--- config.mk ---
export PLATFORM = ihp-sg13g2
export DESIGN_NAME = des_round_engine_flat
export DESIGN_NICKNAME = d
export VERILOG_FILES = /design/src/rtl/des_pkg.sv /design/src/rtl/des_round_engine_if.sv /design/src/rtl/des_f_function.sv /design/src/rtl/des_round_engine.sv /design/src/flat_wrapper.sv
export SDC_FILE = /design/constraint.sdc
export NUM_CORES = 1
export LEC_CHECK = 0
export BUFFER_PORTS_ARGS = -buffer_cell sg13g2_buf_4
export CORE_MARGIN = 25
export CORE_UTILIZATION = 65
export DETAILED_ROUTE_END_ITERATION = 8
export PLACE_DENSITY_LB_ADDON = 0.05
export SLEW_MARGIN = 10
export SYNTH_ARGS = -nofsm -noshare
export SYNTH_HDL_FRONTEND = slang
export SYNTH_SLANG_ARGS = --single-unit
--- constraint.sdc ---
create_clock -name clk -period 3 [get_ports clk]
set_input_delay 0.3 -clock clk [delete_from_list [all_inputs] [get_ports clk]]
set_output_delay 0.3 -clock clk [all_outputs]
set_load 0.1 [all_outputs]
--- src/rtl/des_pkg.sv ---
// des_pkg: DES round-engine constants, FSM states and S-box lookup tables
package des_pkg;
    localparam int DES_ROUNDS = 16;
    typedef enum logic [1:0] {IDLE, RUN, DONE} state_t;
    localparam int E_TABLE [48] = '{32, 1, 2, 3, 4, 5, 4, 5, 6, 7, 8, 9, 8, 9, 10, 11,
                                    12, 13, 12, 13, 14, 15, 16, 17, 16, 17, 18, 19, 20, 21, 20, 21,
                                    22, 23, 24, 25, 24, 25, 26, 27, 28, 29, 28, 29, 30, 31, 32, 1};
    localparam int P_TABLE [32] = '{16, 7, 20, 21, 29, 12, 28, 17, 1, 15, 23, 26, 5, 18, 31, 10,
                                    2, 8, 24, 14, 32, 27, 3, 9, 19, 13, 30, 6, 22, 11, 4, 25};
    // Each table holds 64 nibbles, entry row*16+col first from the MSB end
    localparam logic [255:0] S1 = 256'hE4D12FB83A6C5907_0F74E2D1A6CB9538_41E8D62BFC973A50_FC8249175B3EA06D;
    localparam logic [255:0] S2 = 256'hF18E6B34972DC05A_3D47F28EC01A69B5_0E7BA4D158C6932F_D8A13F42B67C05E9;
    localparam logic [255:0] S3 = 256'hA09E63F51DC7B428_D709346A285ECBF1_D6498F30B12C5AE7_1AD069874FE3B52C;
    localparam logic [255:0] S4 = 256'h7DE3069A1285BC4F_D8B56F03472C1AE9_A690CB7DF13E5284_3F06A1D8945BC72E;
    localparam logic [255:0] S5 = 256'h2C417AB6853FD0E9_EB2C47D150FA3986_421BAD78F9C5630E_B8C71E2D6F09A453;
    localparam logic [255:0] S6 = 256'hC1AF92680D34E75B_AF427C9561DE0B38_9EF528C3704A1DB6_432C95FABE17608D;
    localparam logic [255:0] S7 = 256'h4B2EF08D3C975A61_D0B7491AE35C2F86_14BDC37EAF680592_6BD814A7950FE23C;
    localparam logic [255:0] S8 = 256'hD2846FB1A93E50C7_1FD8A374C56B0E92_7B419CE206ADF358_21E74A8DFC90356B;
    function automatic logic [3:0] sbox_lookup(input logic [255:0] t, input logic [5:0] b);
        return 4'(t >> (4 * (63 - int'({b[5], b[0], b[4:1]}))));
    endfunction
endpackage

--- src/rtl/des_round_engine_if.sv ---
// des_round_engine_if: block handshake and key-schedule port of the DES round engine
interface des_round_engine_if;
    logic        in_valid, in_ready, decrypt, out_valid, out_ready;
    logic [63:0] in_block, out_block;
    logic [3:0]  key_idx;
    logic [47:0] subkey;
    modport master (output in_valid, in_block, decrypt, subkey, out_ready,
                    input  in_ready, key_idx, out_valid, out_block);
    modport slave  (input  in_valid, in_block, decrypt, subkey, out_ready,
                    output in_ready, key_idx, out_valid, out_block);
endinterface

--- src/rtl/des_f_function.sv ---
// des_f_function: combinational DES f-function (E, key mix, S-boxes, P) and its eight S-boxes
module s_box_1 import des_pkg::*; (input logic [5:0] b, output logic [3:0] s); assign s = sbox_lookup(S1, b); endmodule
module s_box_2 import des_pkg::*; (input logic [5:0] b, output logic [3:0] s); assign s = sbox_lookup(S2, b); endmodule
module s_box_3 import des_pkg::*; (input logic [5:0] b, output logic [3:0] s); assign s = sbox_lookup(S3, b); endmodule
module s_box_4 import des_pkg::*; (input logic [5:0] b, output logic [3:0] s); assign s = sbox_lookup(S4, b); endmodule
module s_box_5 import des_pkg::*; (input logic [5:0] b, output logic [3:0] s); assign s = sbox_lookup(S5, b); endmodule
module s_box_6 import des_pkg::*; (input logic [5:0] b, output logic [3:0] s); assign s = sbox_lookup(S6, b); endmodule
module s_box_7 import des_pkg::*; (input logic [5:0] b, output logic [3:0] s); assign s = sbox_lookup(S7, b); endmodule
module s_box_8 import des_pkg::*; (input logic [5:0] b, output logic [3:0] s); assign s = sbox_lookup(S8, b); endmodule

module des_f_function
    import des_pkg::*;
(
    input  logic [31:0] r,
    input  logic [47:0] k,
    output logic [31:0] f
);
    logic [47:0] e, x;
    logic [31:0] s;
    // DES bit n (1 = MSB) of an N-bit word is index N-n
    for (genvar i = 0; i < 48; i++) begin : g_e
        assign e[47 - i] = r[32 - E_TABLE[i]];
    end
    assign x = e ^ k;
    s_box_1 u_s1 (.b(x[47:42]), .s(s[31:28]));
    s_box_2 u_s2 (.b(x[41:36]), .s(s[27:24]));
    s_box_3 u_s3 (.b(x[35:30]), .s(s[23:20]));
    s_box_4 u_s4 (.b(x[29:24]), .s(s[19:16]));
    s_box_5 u_s5 (.b(x[23:18]), .s(s[15:12]));
    s_box_6 u_s6 (.b(x[17:12]), .s(s[11:8]));
    s_box_7 u_s7 (.b(x[11:6]),  .s(s[7:4]));
    s_box_8 u_s8 (.b(x[5:0]),   .s(s[3:0]));
    for (genvar i = 0; i < 32; i++) begin : g_p
        assign f[31 - i] = s[32 - P_TABLE[i]];
    end
endmodule

--- src/rtl/des_round_engine.sv ---
// des_round_engine: iterative DES Feistel core, one round per clock, between the IP and FP stages
module des_round_engine
    import des_pkg::*;
#(
    parameter int ROUNDS = DES_ROUNDS
) (
    input logic clk,
    input logic rst_n,
    des_round_engine_if.slave bus
);
    state_t      state;
    logic [31:0] l, r, f;
    logic [3:0]  cnt, key_idx;
    logic [63:0] out_block;
    logic        dec, in_ready, out_valid, last;
    assign last = cnt == 4'(ROUNDS - 1);
    assign bus.in_ready = in_ready;
    assign bus.out_valid = out_valid;
    assign bus.out_block = out_block;
    assign bus.key_idx = key_idx;
    des_f_function u_f (.r(r), .k(bus.subkey), .f(f));
    // key_idx is registered, so it is loaded one step ahead with the next round's index
    always_ff @(posedge clk or negedge rst_n) begin
        if (!rst_n) begin
            state <= IDLE;
            in_ready <= 1'b1;
            out_valid <= 1'b0;
            out_block <= '0;
            key_idx <= '0;
            l <= '0;
            r <= '0;
            cnt <= '0;
            dec <= 1'b0;
        end else begin
            case (state)
                IDLE: if (bus.in_valid) begin
                    l <= bus.in_block[63:32];
                    r <= bus.in_block[31:0];
                    dec <= bus.decrypt;
                    cnt <= '0;
                    key_idx <= bus.decrypt ? 4'(ROUNDS - 1) : 4'd0;
                    in_ready <= 1'b0;
                    state <= RUN;
                end
                RUN: begin
                    l <= r;
                    r <= l ^ f;
                    cnt <= cnt + 4'd1;
                    key_idx <= last ? 4'd0 : dec ? 4'(ROUNDS - 2) - cnt : cnt + 4'd1;
                    if (last) begin
                        out_block <= {l ^ f, r};
                        out_valid <= 1'b1;
                        state <= DONE;
                    end
                end
                DONE: if (bus.out_ready) begin
                    out_valid <= 1'b0;
                    in_ready <= 1'b1;
                    state <= IDLE;
                end
                default: state <= IDLE;
            endcase
        end
    end
endmodule

--- src/flat_wrapper.sv ---
// flat-port wrapper written by rule: the top's interface ports become plain ports
module des_round_engine_flat import des_pkg::*;
#(
    parameter int ROUNDS = DES_ROUNDS
)
  (clk, rst_n, bus_in_valid, bus_in_block, bus_decrypt, bus_subkey, bus_out_ready, bus_in_ready, bus_key_idx, bus_out_valid, bus_out_block);
  des_round_engine_if bus_i ();
  input logic clk;
  input logic rst_n;
  input wire logic [$bits(bus_i.in_valid)-1:0] bus_in_valid;
  input wire logic [$bits(bus_i.in_block)-1:0] bus_in_block;
  input wire logic [$bits(bus_i.decrypt)-1:0] bus_decrypt;
  input wire logic [$bits(bus_i.subkey)-1:0] bus_subkey;
  input wire logic [$bits(bus_i.out_ready)-1:0] bus_out_ready;
  output wire logic [$bits(bus_i.in_ready)-1:0] bus_in_ready;
  output wire logic [$bits(bus_i.key_idx)-1:0] bus_key_idx;
  output wire logic [$bits(bus_i.out_valid)-1:0] bus_out_valid;
  output wire logic [$bits(bus_i.out_block)-1:0] bus_out_block;
  assign bus_i.in_valid = bus_in_valid;
  assign bus_i.in_block = bus_in_block;
  assign bus_i.decrypt = bus_decrypt;
  assign bus_i.subkey = bus_subkey;
  assign bus_i.out_ready = bus_out_ready;
  assign bus_in_ready = bus_i.in_ready;
  assign bus_key_idx = bus_i.key_idx;
  assign bus_out_valid = bus_i.out_valid;
  assign bus_out_block = bus_i.out_block;
  des_round_engine #(.ROUNDS(ROUNDS)) u_core (.clk(clk), .rst_n(rst_n), .bus(bus_i));
endmodule
Word-level counts from Yosys, hierarchy flattened
Index checks and enable logic that the tools add are counted.
{"block": "op_classes", "add_sub_neg": 10, "n_eq_ne": 6, "n_shift": 8, "n_mux": 21, "bitwise_logic": 2, "reduce_logical": 10}
{"operator": ">> shifter 256 x 32 -> 4 bit (first input constant)", "n": 5}
{"operator": ">> shifter 255 x 32 -> 4 bit (first input constant)", "n": 2}
{"operator": ">> shifter 254 x 32 -> 4 bit (first input constant)", "n": 1}
{"operator": "case mux 32 bit (2 select lines)", "n": 2}
{"operator": "two-way mux 32 bit", "n": 2}
{"operator": "subtractor 6 x 6 -> 7 bit (first input constant)", "n": 8}
{"operator": "XOR 48 bit", "n": 1}
{"operator": "XOR 32 bit", "n": 1}
{"operator": "two-way mux 4 bit", "n": 5}
{"operator": "case mux 4 bit (2 select lines)", "n": 2}
{"operator": "AND reduction 3 bit", "n": 3}
{"operator": "two-way mux 2 bit", "n": 3}
{"operator": "case mux 2 bit (3 select lines)", "n": 1}
{"operator": "AND reduction 2 bit", "n": 3}
{"operator": "nonzero test 2 bit", "n": 3}
{"operator": "adder 4 x 1 -> 4 bit (second input constant)", "n": 1}
{"operator": "equality test 4 bit (second input constant)", "n": 1}
{"operator": "two-way mux 1 bit", "n": 4}
{"operator": "inequality test 2 bit (second input constant)", "n": 2}
{"operator": "case mux 1 bit (2 select lines)", "n": 2}
{"operator": "subtractor 4 bit (first input constant)", "n": 1}
{"operator": "equality test 2 x 1 -> 1 bit (second input constant)", "n": 1}
{"operator": "equality test 2 bit (second input constant)", "n": 1}
{"operator": "zero test 2 bit", "n": 1}
{"operator": "inequality test 2 x 1 -> 1 bit (second input constant)", "n": 1}
{"block": "totals", "ff_bits": 141, "input_bits": 117, "wordCells": 66}

Depth between registers and ports, before layout
Gate-level depths: netlist (run 1).
{"block": "depth", "ltp_word": 5, "ltp_mapped": 11, "depth_no_buf": 7}

By module
Synthesis (run 1) repeated with hierarchy kept, for this count alone.
{"block": "unflattened", "cells_unflattened": 1554, "area_unflattened_um2": 21765.6}
{"module": "des_round_engine", "n_inst": 1, "cells_each": 647, "area_per_inst_um2": 11989.4, "seq_area_each_um2": 6907.4}
{"module": "s_box_1", "n_inst": 1, "cells_each": 115, "area_per_inst_um2": 1260.8, "seq_area_each_um2": 0.0}
{"module": "s_box_5", "n_inst": 1, "cells_each": 121, "area_per_inst_um2": 1251.7, "seq_area_each_um2": 0.0}
{"module": "s_box_8", "n_inst": 1, "cells_each": 109, "area_per_inst_um2": 1182.8, "seq_area_each_um2": 0.0}
{"module": "s_box_4", "n_inst": 1, "cells_each": 109, "area_per_inst_um2": 1164.6, "seq_area_each_um2": 0.0}
{"module": "s_box_6", "n_inst": 1, "cells_each": 103, "area_per_inst_um2": 1110.3, "seq_area_each_um2": 0.0}
{"module": "s_box_7", "n_inst": 1, "cells_each": 105, "area_per_inst_um2": 1068.3, "seq_area_each_um2": 0.0}
{"module": "s_box_3", "n_inst": 1, "cells_each": 100, "area_per_inst_um2": 1023.2, "seq_area_each_um2": 0.0}
{"module": "s_box_2", "n_inst": 1, "cells_each": 97, "area_per_inst_um2": 1017.7, "seq_area_each_um2": 0.0}
{"module": "des_f_function", "n_inst": 1, "cells_each": 48, "area_per_inst_um2": 696.7, "seq_area_each_um2": 0.0}

Worst setup path after synthesis (run 1)
Ideal clock, no wire load.
{"block": "synth_path", "path_kind": "input to register", "startpoint": "input bus_subkey[36]", "endpoint": "register u_core.out_block[36] (netlist: u_core.bus.out_block[36])", "arrival_ns": 1.336, "setup_slack_ns": 1.537, "path_stages": 10, "path_cell_list": "buf_4 > xnor2_1 > buf_2 > mux2_1 > mux2_1 > a221oi_1 > and2_1 > buf_4 > or4_1 > nand3_1"}
{"block": "synth_via", "elab_chain_len": 4}
{"element": "from (decl)", "line": "flat_wrapper.sv:13", "text": "input wire logic [$bits(bus_i.subkey)-1:0] bus_subkey;"}
{"element": "XOR 48 bit", "line": "des_f_function.sv:24", "text": "assign x = e ^ k;"}
{"element": "subtractor 6 x 6 -> 7 bit", "line": "des_pkg.sv:20", "text": "return 4'(t >> (4 * (63 - int'({b[5], b[0], b[4:1]}))));"}
{"element": ">> shifter 256 x 32 -> 4 bit", "line": "des_pkg.sv:20"}
{"element": "XOR 32 bit", "line": "des_round_engine.sv:51", "text": "out_block <= {l ^ f, r};"}
{"element": "to (signal assigned)", "line": "des_round_engine.sv:51"}
{"element": "to (decl)", "line": "des_round_engine.sv:14", "text": "logic [63:0] out_block;"}
No other way between the ends.
A chain may end at the register's enable or synchronous reset.

Final worst setup path (run 1)
{"block": "layout_path", "startpoint": "register u_core.r[0]", "endpoint": "register u_core.r[17]"}
{"block": "layout_via", "elab_chain_len": 5}
{"element": "from (decl)", "line": "des_round_engine.sv:12", "text": "logic [31:0] l, r, f;"}
{"element": "from (signal assigned)", "line": "des_round_engine.sv:38", "text": "r <= bus.in_block[31:0];"}
{"element": "from (signal assigned)", "line": "des_round_engine.sv:47", "text": "r <= l ^ f;"}
{"element": "XOR 48 bit", "line": "des_f_function.sv:24"}
{"element": "subtractor 6 x 6 -> 7 bit", "line": "des_pkg.sv:20"}
{"element": ">> shifter 256 x 32 -> 4 bit", "line": "des_pkg.sv:20"}
{"element": "XOR 32 bit", "line": "des_round_engine.sv:47"}
{"element": "case mux 32 bit (2 select lines)", "line": "des_round_engine.sv:35", "text": "case (state)"}
No other way between the ends.

==> results.toml, run 1 <==
[run_status]
status = "finished, violations left"
violations = "fanout limit"

[setup_path]
slowest_stage = "xor2_1"
timing.rr.start = "u_core.r[0]"
start_kind = "flip-flop"
cpMostUsedCell = "o21ai_1"
critPathTopFamily = "compound AO/OA/AOI/OAI gates"
cp_num_buf_inv = 2
endpoint_kind = "flip-flop"
critical_path.max_stage_delay_ps = 380
path_max_fanout = 8
crit_chain = "xor2_1 -> buf_1 -> buf_1 -> o21ai_1 -> a221oi_1 -> o21ai_1 -> o21ai_1 -> xor2_1 -> a22oi_1"
crit_required_ps = 3240
startpoint = "u_core.r[0]"
crit_arrival_ps = 2380
worstSetupPathType = "flip-flop to flip-flop"

[timing]
min_period_ps = 2144
skew_ps = 18.53
maxSlewViolCount = 0
hold_violations = 0
fmax_mhz = 466.4
finalSetupViolCount = 0
fin_crit_sh = 0.7148
drv_fanout = 1
slew_headroom = 0.8285
rsz0062_at_grt = "false"
fin_tns_setup_ps = 0
worst_slew_pin_slew_ps = 430.1
worst_slack_ps = 855.7

[synth]
synth_ff_type = "dfrbpq_1"
yosysTopAreaCell = "dfrbpq_1"
synth_most_common_cell = "o21ai_1"
yosys_warnings = 1
synth_cell_types = 36
ys_ff_latch = 141
synth_common_cells = "o21ai_1, nand2_1, dfrbpq_1"
synth_top_area_frac = 0.2855
syn_nets = 1904
synth_cells = 1787
seq_area_frac_synth = 0.2855
syn_area_sq_um = 24200
synth_area_leaders = "dfrbpq_1, o21ai_1, xnor2_1"
avgSynthCellArea_sq_um = 13.54

[cells_and_area]
syn2layout_area_growth_pct = 11.35
final_nets = 2110
drive_above_1_share = 0.1262
diodes = 0
design_area_sq_um = 26940

[detailed_routing]
ant_nets = 0
drc = 0
first_pass_iters = 5
wl_metal2_microns = 29840
vias = 14120
wl_metal3_microns = 26680
first_iter_violations = 1662
route.metal4.wl_microns = 4037
wl_per_cell_microns = 30.31
routed_wl_microns = 60750
via_per_inst = 7.046

[clocking]
cts_buffers = 49
ctsHoldBuffers = 0
cts.repair.resized = 0
cts_root_buf = "buf_8"
tritoncts = "done"
clock_path_buffers = 3
clock_latency_ps = 380
path_clk_slew_ps = 30
cts_max_level = 5
clock_sink_count = 141
cts_setup_buffers = 0

[place]
post_dp_cell_area_sq_um = 25370
post-place-ws_ps = 912.9
routabilityCongestion = 0.5670
portBuffers = 186
hpwl_microns = 48560

[floorplanning]
core_area_sq_um = 36380
tap_cells = 0
die_h_microns = 242.9
initial_core_util = 0.6651
ioPinCount = 187
dieArea_sq_um = 59020
rows = 50
dieWidth_microns = 242.9

[global_route]
grt_pass1_wl_microns = 92520
grt_max_degree = 17
grt_pass1_vias = 13490
antenna_found_initial = 0
gr-usage-all-layers = 0.1335
grt_overflow_total = 0

[worst_hold_path]
hp-start = "bus_out_ready"
hold_class = "input pin to flip-flop"

[run]
drv_cap = 0
==> final timing paths <==
| check | end | slack, ps | cells past startpoint |
|---|---|---|---|
| setup / recovery | u_core.r[17] | 860 | 9 |
| hold / removal | u_core.state[1] | 100 | 2 |
| setup reg to reg | u_core.r[17] | 860 | 9 |
| hold reg to reg | u_core.bus.out_block[41] | 290 | 2 |
| max in group asynchronous | u_core.bus.out_block[34] | 1940 | 5 |
| min in group asynchronous | u_core.r[3] | 160 | 1 |
==> cells in the final DEF (no fill, tap or decap) <==
master and n:
xor2_1 56, a21oi_2 3, nor2_2 7, a21o_1 21, nand2_1 180, or2_1 9, and2_1 36, inv_1 28
nand2_2 1, or3_1 6, buf_2 2, nor2_1 138, nor3_1 80, a221oi_1 52, nand3_1 109, dfrbpq_1 141
nor4_1 23, xnor2_1 97, or4_1 9, buf_1 225, nor3_2 2, o21ai_1 232, and4_1 5, buf_4 186
mux2_2 1, buf_16 16, nor2b_1 3, a21oi_1 117, nand4_1 36, mux2_1 58, nor4_2 2, a22oi_1 63
nand2b_1 19, nand3b_1 5, and3_1 3, buf_8 33
==> logic make-up after synthesis <==
| kind of cell | share of synthesized area |
|---|---|
| simple gates | 0.2404 |
| compound gates | 0.2031 |
| buf+inv | 0.1348 |
| xor+xnor | 0.09180 |
| flops | 0.2855 |
| mux | 0.04432 |
==> cell type report <==
class / count / area, sq um
multi-input cells: 1373 / 14030
fillers: 1790 / 9437
flip-flops and latches: 141 / 6907
repair buffers: 413 / 4351
clock buffers: 49 / 1504
inverters: 15 / 81.65
clock inverters: 13 / 70.76
==> worst register-to-register path, stage delays in order, from the launching register on <==
cell and delay (ps):
dfrbpq_1 320, xor2_1 380, buf_1 240, buf_1 210, o21ai_1 100, a221oi_1 150
o21ai_1 90, o21ai_1 220, xor2_1 200, a22oi_1 100
==> stage by stage <==
step | hold slack [ps] | utilization | cells
after floorplan | 272.2 | - | 1787
after global placement | 275.5 | 0.6973 | 1942
after detailed placement | 281.5 | 0.6973 | 1942
after CTS | 73.77 | 0.7406 | 2004
after global routing | 96.78 | 0.7406 | 2004
final | 102.0 | 0.7406 | 2004
==> registers in the layout, summed over array words and instances (netlist names) <==
register and flops:
u_core.bus.in_ready 1, u_core.bus.key_idx 4, u_core.l 32, u_core.cnt 4, u_core.state 2, u_core.bus.out_valid 1, u_core.dec 1, u_core.bus.out_block 64
u_core.r 32
==> metal layers <==
metal	GRT usage	part of all wire	vias to the layer above
Metal1	-	-	6784
Metal2	0.3341	0.49	6591
Metal3	0.2067	0.44	716
Metal4	0.006673	0.066	30
Metal5	0.0004722	0.0031	-
Power of run 1 is left out: the tool's default activity adds up to more than one toggle a clock period on the data nets, which glitch-free logic cannot reach.
==> run 2: changes to the inputs <==
--- a/config.mk
+++ b/config.mk
@@ -7,7 +7,7 @@
 export LEC_CHECK = 0
 export BUFFER_PORTS_ARGS = -buffer_cell sg13g2_buf_4
 export CORE_MARGIN = 25
-export CORE_UTILIZATION = 65
+export CORE_UTILIZATION = 61
 export DETAILED_ROUTE_END_ITERATION = 8
 export PLACE_DENSITY_LB_ADDON = 0.05
 export SLEW_MARGIN = 10
==> constraint.sdc (replaced) <==
create_clock -name clk -period 2.1 [get_ports clk]
set_input_delay 0.21 -clock clk [delete_from_list [all_inputs] [get_ports clk]]
set_output_delay 0.21 -clock clk [all_outputs]
set_load 0.1 [all_outputs]
==> results.toml, run 2 (same netlist as run 1, synthesis figures left out) <==
[timing]
fmax_mhz = 518.2
worst_slew_pin_slew_ps = 449.0
slew_headroom = 0.8209
rsz0062_at_grt = "false"
worst_slack_ps = 170.1
hold_violations = 0
maxSlewViolCount = 0
skew_ps = 17.89
min_period_ps = 1930
finalSetupViolCount = 0
fin_crit_sh = 0.9190
drv_fanout = 1
fin_tns_setup_ps = 0

[cells_and_area]
top_register = "u_core.bus.out_block"
largest_registers = "u_core.bus.out_block x64, u_core.l x32, u_core.r x32"
drive_above_1_share = 0.1385
syn2layout_area_growth_pct = 14.38
final_common_cell = "buf_1"
postLayoutCoreUtil = 0.7085
final_nets = 2178
largest_reg_flops = 64
diodes = 0
layout_common_cells = "buf_1, o21ai_1, buf_4"
design_area_sq_um = 27670

[clocking]
path_clk_slew_ps = 30
tritoncts = "done"
clock_latency_ps = 390
cts_buffers = 49
clock_sink_count = 141
cts_max_level = 5
cts_root_buf = "buf_8"
clock_path_buffers = 3

[floorplanning]
rows = 52
dieWidth_microns = 249.2
dieArea_sq_um = 62080
tap_cells = 0
die_h_microns = 249.2
ioPinCount = 187
initial_core_util = 0.6194
core_area_sq_um = 39060

[run_status]
status = "finished, violations left"
violations = "fanout limit"

[run]
drv_cap = 0

[setup_path]
crit_chain = "xor2_1 -> buf_1 -> buf_8 -> nor2_2 -> o21ai_1 -> a21oi_1 -> a22oi_1 -> a21oi_1 -> nor4_2"
cp_num_buf_inv = 2
start_kind = "flip-flop"
critPathTopFamily = "compound AO/OA/AOI/OAI gates"
worstSetupPathType = "flip-flop to flip-flop"
slowest_stage = "xor2_1"
endpoint_kind = "flip-flop"
critical_path.max_stage_delay_ps = 340
path_max_fanout = 8
crit_arrival_ps = 2120
crit_required_ps = 2290
cpMostUsedCell = "a21oi_1"

[global_route]
grt_pass1_vias = 13570
grt_overflow_total = 0
antenna_found_initial = 0
grtUsagemetal4 = 0.005107
grt_max_degree = 17
metal3_usage = 0.2019
metal2_usage = 0.3279
grt_pass1_wl_microns = 95050
busiest_layer = "Metal2"
gr-usage-all-layers = 0.1303

[detailed_routing]
vias = 14380
drc = 0
ant_nets = 0
first_pass_iters = 5
routed_wl_microns = 62070
first_iter_violations = 1497
wl_per_cell_microns = 29.96
via_per_inst = 6.940

[place]
post-place-ws_ps = 56.29
hpwl_microns = 49980
post_dp_cell_area_sq_um = 25840
portBuffers = 186
routabilityCongestion = 0.5606

[worst_hold_path]
hold_class = "input pin to flip-flop"
## run 2: worst paths after layout
path / from / end / slack, ps / cells after the start
max: u_core.r[31] / u_core.r[11] / 170 / 9
min: bus_decrypt / u_core.dec / 40 / 2
max reg2reg: u_core.r[31] / u_core.r[11] / 170 / 9
min reg2reg: u_core.l[30] / u_core.l[30] / 280 / 2
max in group asynchronous: rst_n / u_core.bus.out_block[1] / 1340 / 4
min in group asynchronous: rst_n / u_core.bus.out_block[62] / 240 / 2
## run 2: stage by stage
step           instances  hold slack (ps)
6_report            2072            40.63
3_3_place_gp        1993            272.2
2_1_floorplan       1787            272.2
5_1_grt             2072          0.08896
3_5_place_dp        1993            275.0
4_1_cts             2056            7.691
## run 2: layer usage
metal,wire (microns),part of all wire
Metal4,4288,0.069
Metal5,203,0.0033
Metal3,27440,0.44
Metal2,30140,0.49
## run 2: what timing repair did
item                                    in CTS  in global routing
resized for setup                            0                  1
endpoints found under the setup margin       0                  2
hold buffers                                 1                 13
endpoints found under the hold margin        1                 13
setup buffers                                0                  3
## run 2: worst register-to-register path, stage delays in order (launching register included)
cell      delay, ps
dfrbpq_1        280
xor2_1          340
buf_1           220
buf_8           120
nor2_2           50
o21ai_1         100
a21oi_1          70
a22oi_1         160
a21oi_1         130
nor4_2          280
## run 2: cell type report
| class | count | area [sq um] |
|---|---|---|
| timing repair buffer | 481 | 5071 |
| fill | 1894 | 11390 |
| clock buffer | 49 | 1504 |
| inverter | 15 | 81.65 |
| sequential | 141 | 6907 |
| multi-input combinational | 1373 | 14040 |
| clock inverter | 13 | 70.76 |
Power of run 2 is left out for the same reason.
==> run 3: changes to the inputs <==
--- a/config.mk
+++ b/config.mk
@@ -9,6 +9,7 @@
 export CORE_MARGIN = 25
 export CORE_UTILIZATION = 61
 export DETAILED_ROUTE_END_ITERATION = 8
+export MAX_ROUTING_LAYER = Metal4
 export PLACE_DENSITY_LB_ADDON = 0.05
 export SLEW_MARGIN = 10
 export SYNTH_ARGS = -nofsm -noshare
==> results.toml, run 3 (same netlist as run 1, synthesis figures left out) <==
[floorplanning]
dieWidth_microns = 249.2
initial_core_util = 0.6194
tap_cells = 0
dieArea_sq_um = 62080
die_h_microns = 249.2
ioPinCount = 187
core_area_sq_um = 39060
rows = 52

[place]
routabilityCongestion = 0.6996
dp.cells = 1993
hpwl_microns = 49980
portBuffers = 186

[setup_path]
endpoint_kind = "flip-flop"
cp_num_buf_inv = 1
path_max_fanout = 8
slowest_stage = "xnor2_1"
reg2reg_depth = 8
worst-path-stages = 8
crit_chain = "xnor2_1 -> buf_1 -> mux2_1 -> nand2b_1 -> nand3_1 -> a221oi_1 -> xnor2_1 -> a22oi_1"
ff2ff_setup_slack_ps = 120
worstSetupPathType = "flip-flop to flip-flop"
cpMostUsedCell = "xnor2_1"
critPathTopFamily = "XOR/XNOR gates"
crit_arrival_ps = 2230
crit_required_ps = 2350
start_kind = "flip-flop"
critical_path.max_stage_delay_ps = 350

[timing]
maxSlewViolCount = 0
rsz0062_at_grt = "false"
worst_slew_pin_slew_ps = 453.9
min_period_ps = 1982
skew_ps = 20.00
fin_crit_sh = 0.9440
hold_violations = 0
drv_fanout = 1
fmax_mhz = 504.4
finalSetupViolCount = 0
slew_headroom = 0.8190

[clocking]
cts_max_level = 5
clock_path_buffers = 3
clock_sink_count = 141
cts_root_buf = "buf_8"
tritoncts = "done"
cts_buffers = 49
clock_latency_ps = 390
path_clk_slew_ps = 30

[detailed_routing]
via_per_inst = 6.931
vias = 14350
routed_wl_microns = 62180
ant_nets = 0
wl_per_cell_microns = 30.04
drc = 0
first_iter_violations = 1564
first_pass_iters = 5

[worst_hold_path]
whs_path_depth = 2
hold_class = "input pin to flip-flop"

[global_route]
grt_max_degree = 17
grt_pass1_vias = 13650
grt_overflow_total = 0
grt_pass1_wl_microns = 95280
antenna_found_initial = 0
gr-usage-all-layers = 0.1806

[cells_and_area]
largest_registers = "u_core.bus.out_block x64, u_core.l x32, u_core.r x32"
top_register = "u_core.bus.out_block"
final_common_cell = "buf_1"
layout_common_cells = "buf_1, o21ai_1, buf_4"
final_nets = 2176
syn2layout_area_growth_pct = 14.24
largest_reg_flops = 64
final-instance-count-excl-fill = 2070
diodes = 0
drive_above_1_share = 0.1386

[run]
drv_cap = 0

[run_status]
violations = "fanout limit"
status = "finished, violations left"
## run 3: changes by cell type in the layout (fill, tap and decap cells not counted), sizes merged
cell | before | now
dlygate4sd3 | 14 | 12
## run 3: per-layer routing
layer | GRT usage | routed length (microns)
Metal2 | 0.3297 | 30410
Metal3 | 0.2018 | 27560
Metal5 | - | 0
Metal4 | 0.004338 | 4209
## run 3: worst paths after layout
path / from / to
setup / recovery: u_core.r[19] / u_core.r[6]
setup reg to reg: u_core.r[19] / u_core.r[6]
hold reg to reg: u_core.l[30] / u_core.l[30]
hold / removal: bus_decrypt / u_core.dec
min in group asynchronous: rst_n / u_core.bus.out_block[62]
max in group asynchronous: rst_n / u_core.bus.out_block[1]
## run 3: area by class of cell
class | instances | area, sq um
fill | 1896 | 11420
sequential | 141 | 6907
multi-input combinational | 1373 | 14040
inverter | 15 | 81.65
clock buffer | 49 | 1504
clock inverter | 13 | 70.76
timing repair buffer | 479 | 5039
## run 3: per-stage QoR
step / util / setup WS [ps] / instance area, sq um / hold WS (ps) / TNS (ps)
5_1_grt: 0.7076 / 27.54 / 27640 / 1.192 / 0
4_1_cts: 0.7022 / 19.82 / 27430 / 7.691 / 0
6_report: 0.7076 / 117.5 / 27640 / 38.19 / 0
3_5_place_dp: 0.6615 / 56.29 / 25840 / 275.0 / 0
2_1_floorplan: - / 715.8 / 24200 / 272.2 / 0
3_3_place_gp: 0.6615 / -37.80 / 25840 / 272.2 / -37.80
## run 3: repair_timing
item                                    4_1_cts  5_1_grt
endpoints found under the setup margin        0        2
setup buffers                                 0        3
endpoints found under the hold margin         1       11
hold buffers                                  1       11
resized for setup                             0        1
## run 3: worst reg2reg max path: cells and delay by family (launching register included)
kind            cells  stage delay (ps)
mux                 1              150
compound gates      2              330
simple gates        2              170
buf+inv             1              220
flops               1              330
xor+xnor            2              650
Power of run 3 is left out for the same reason.
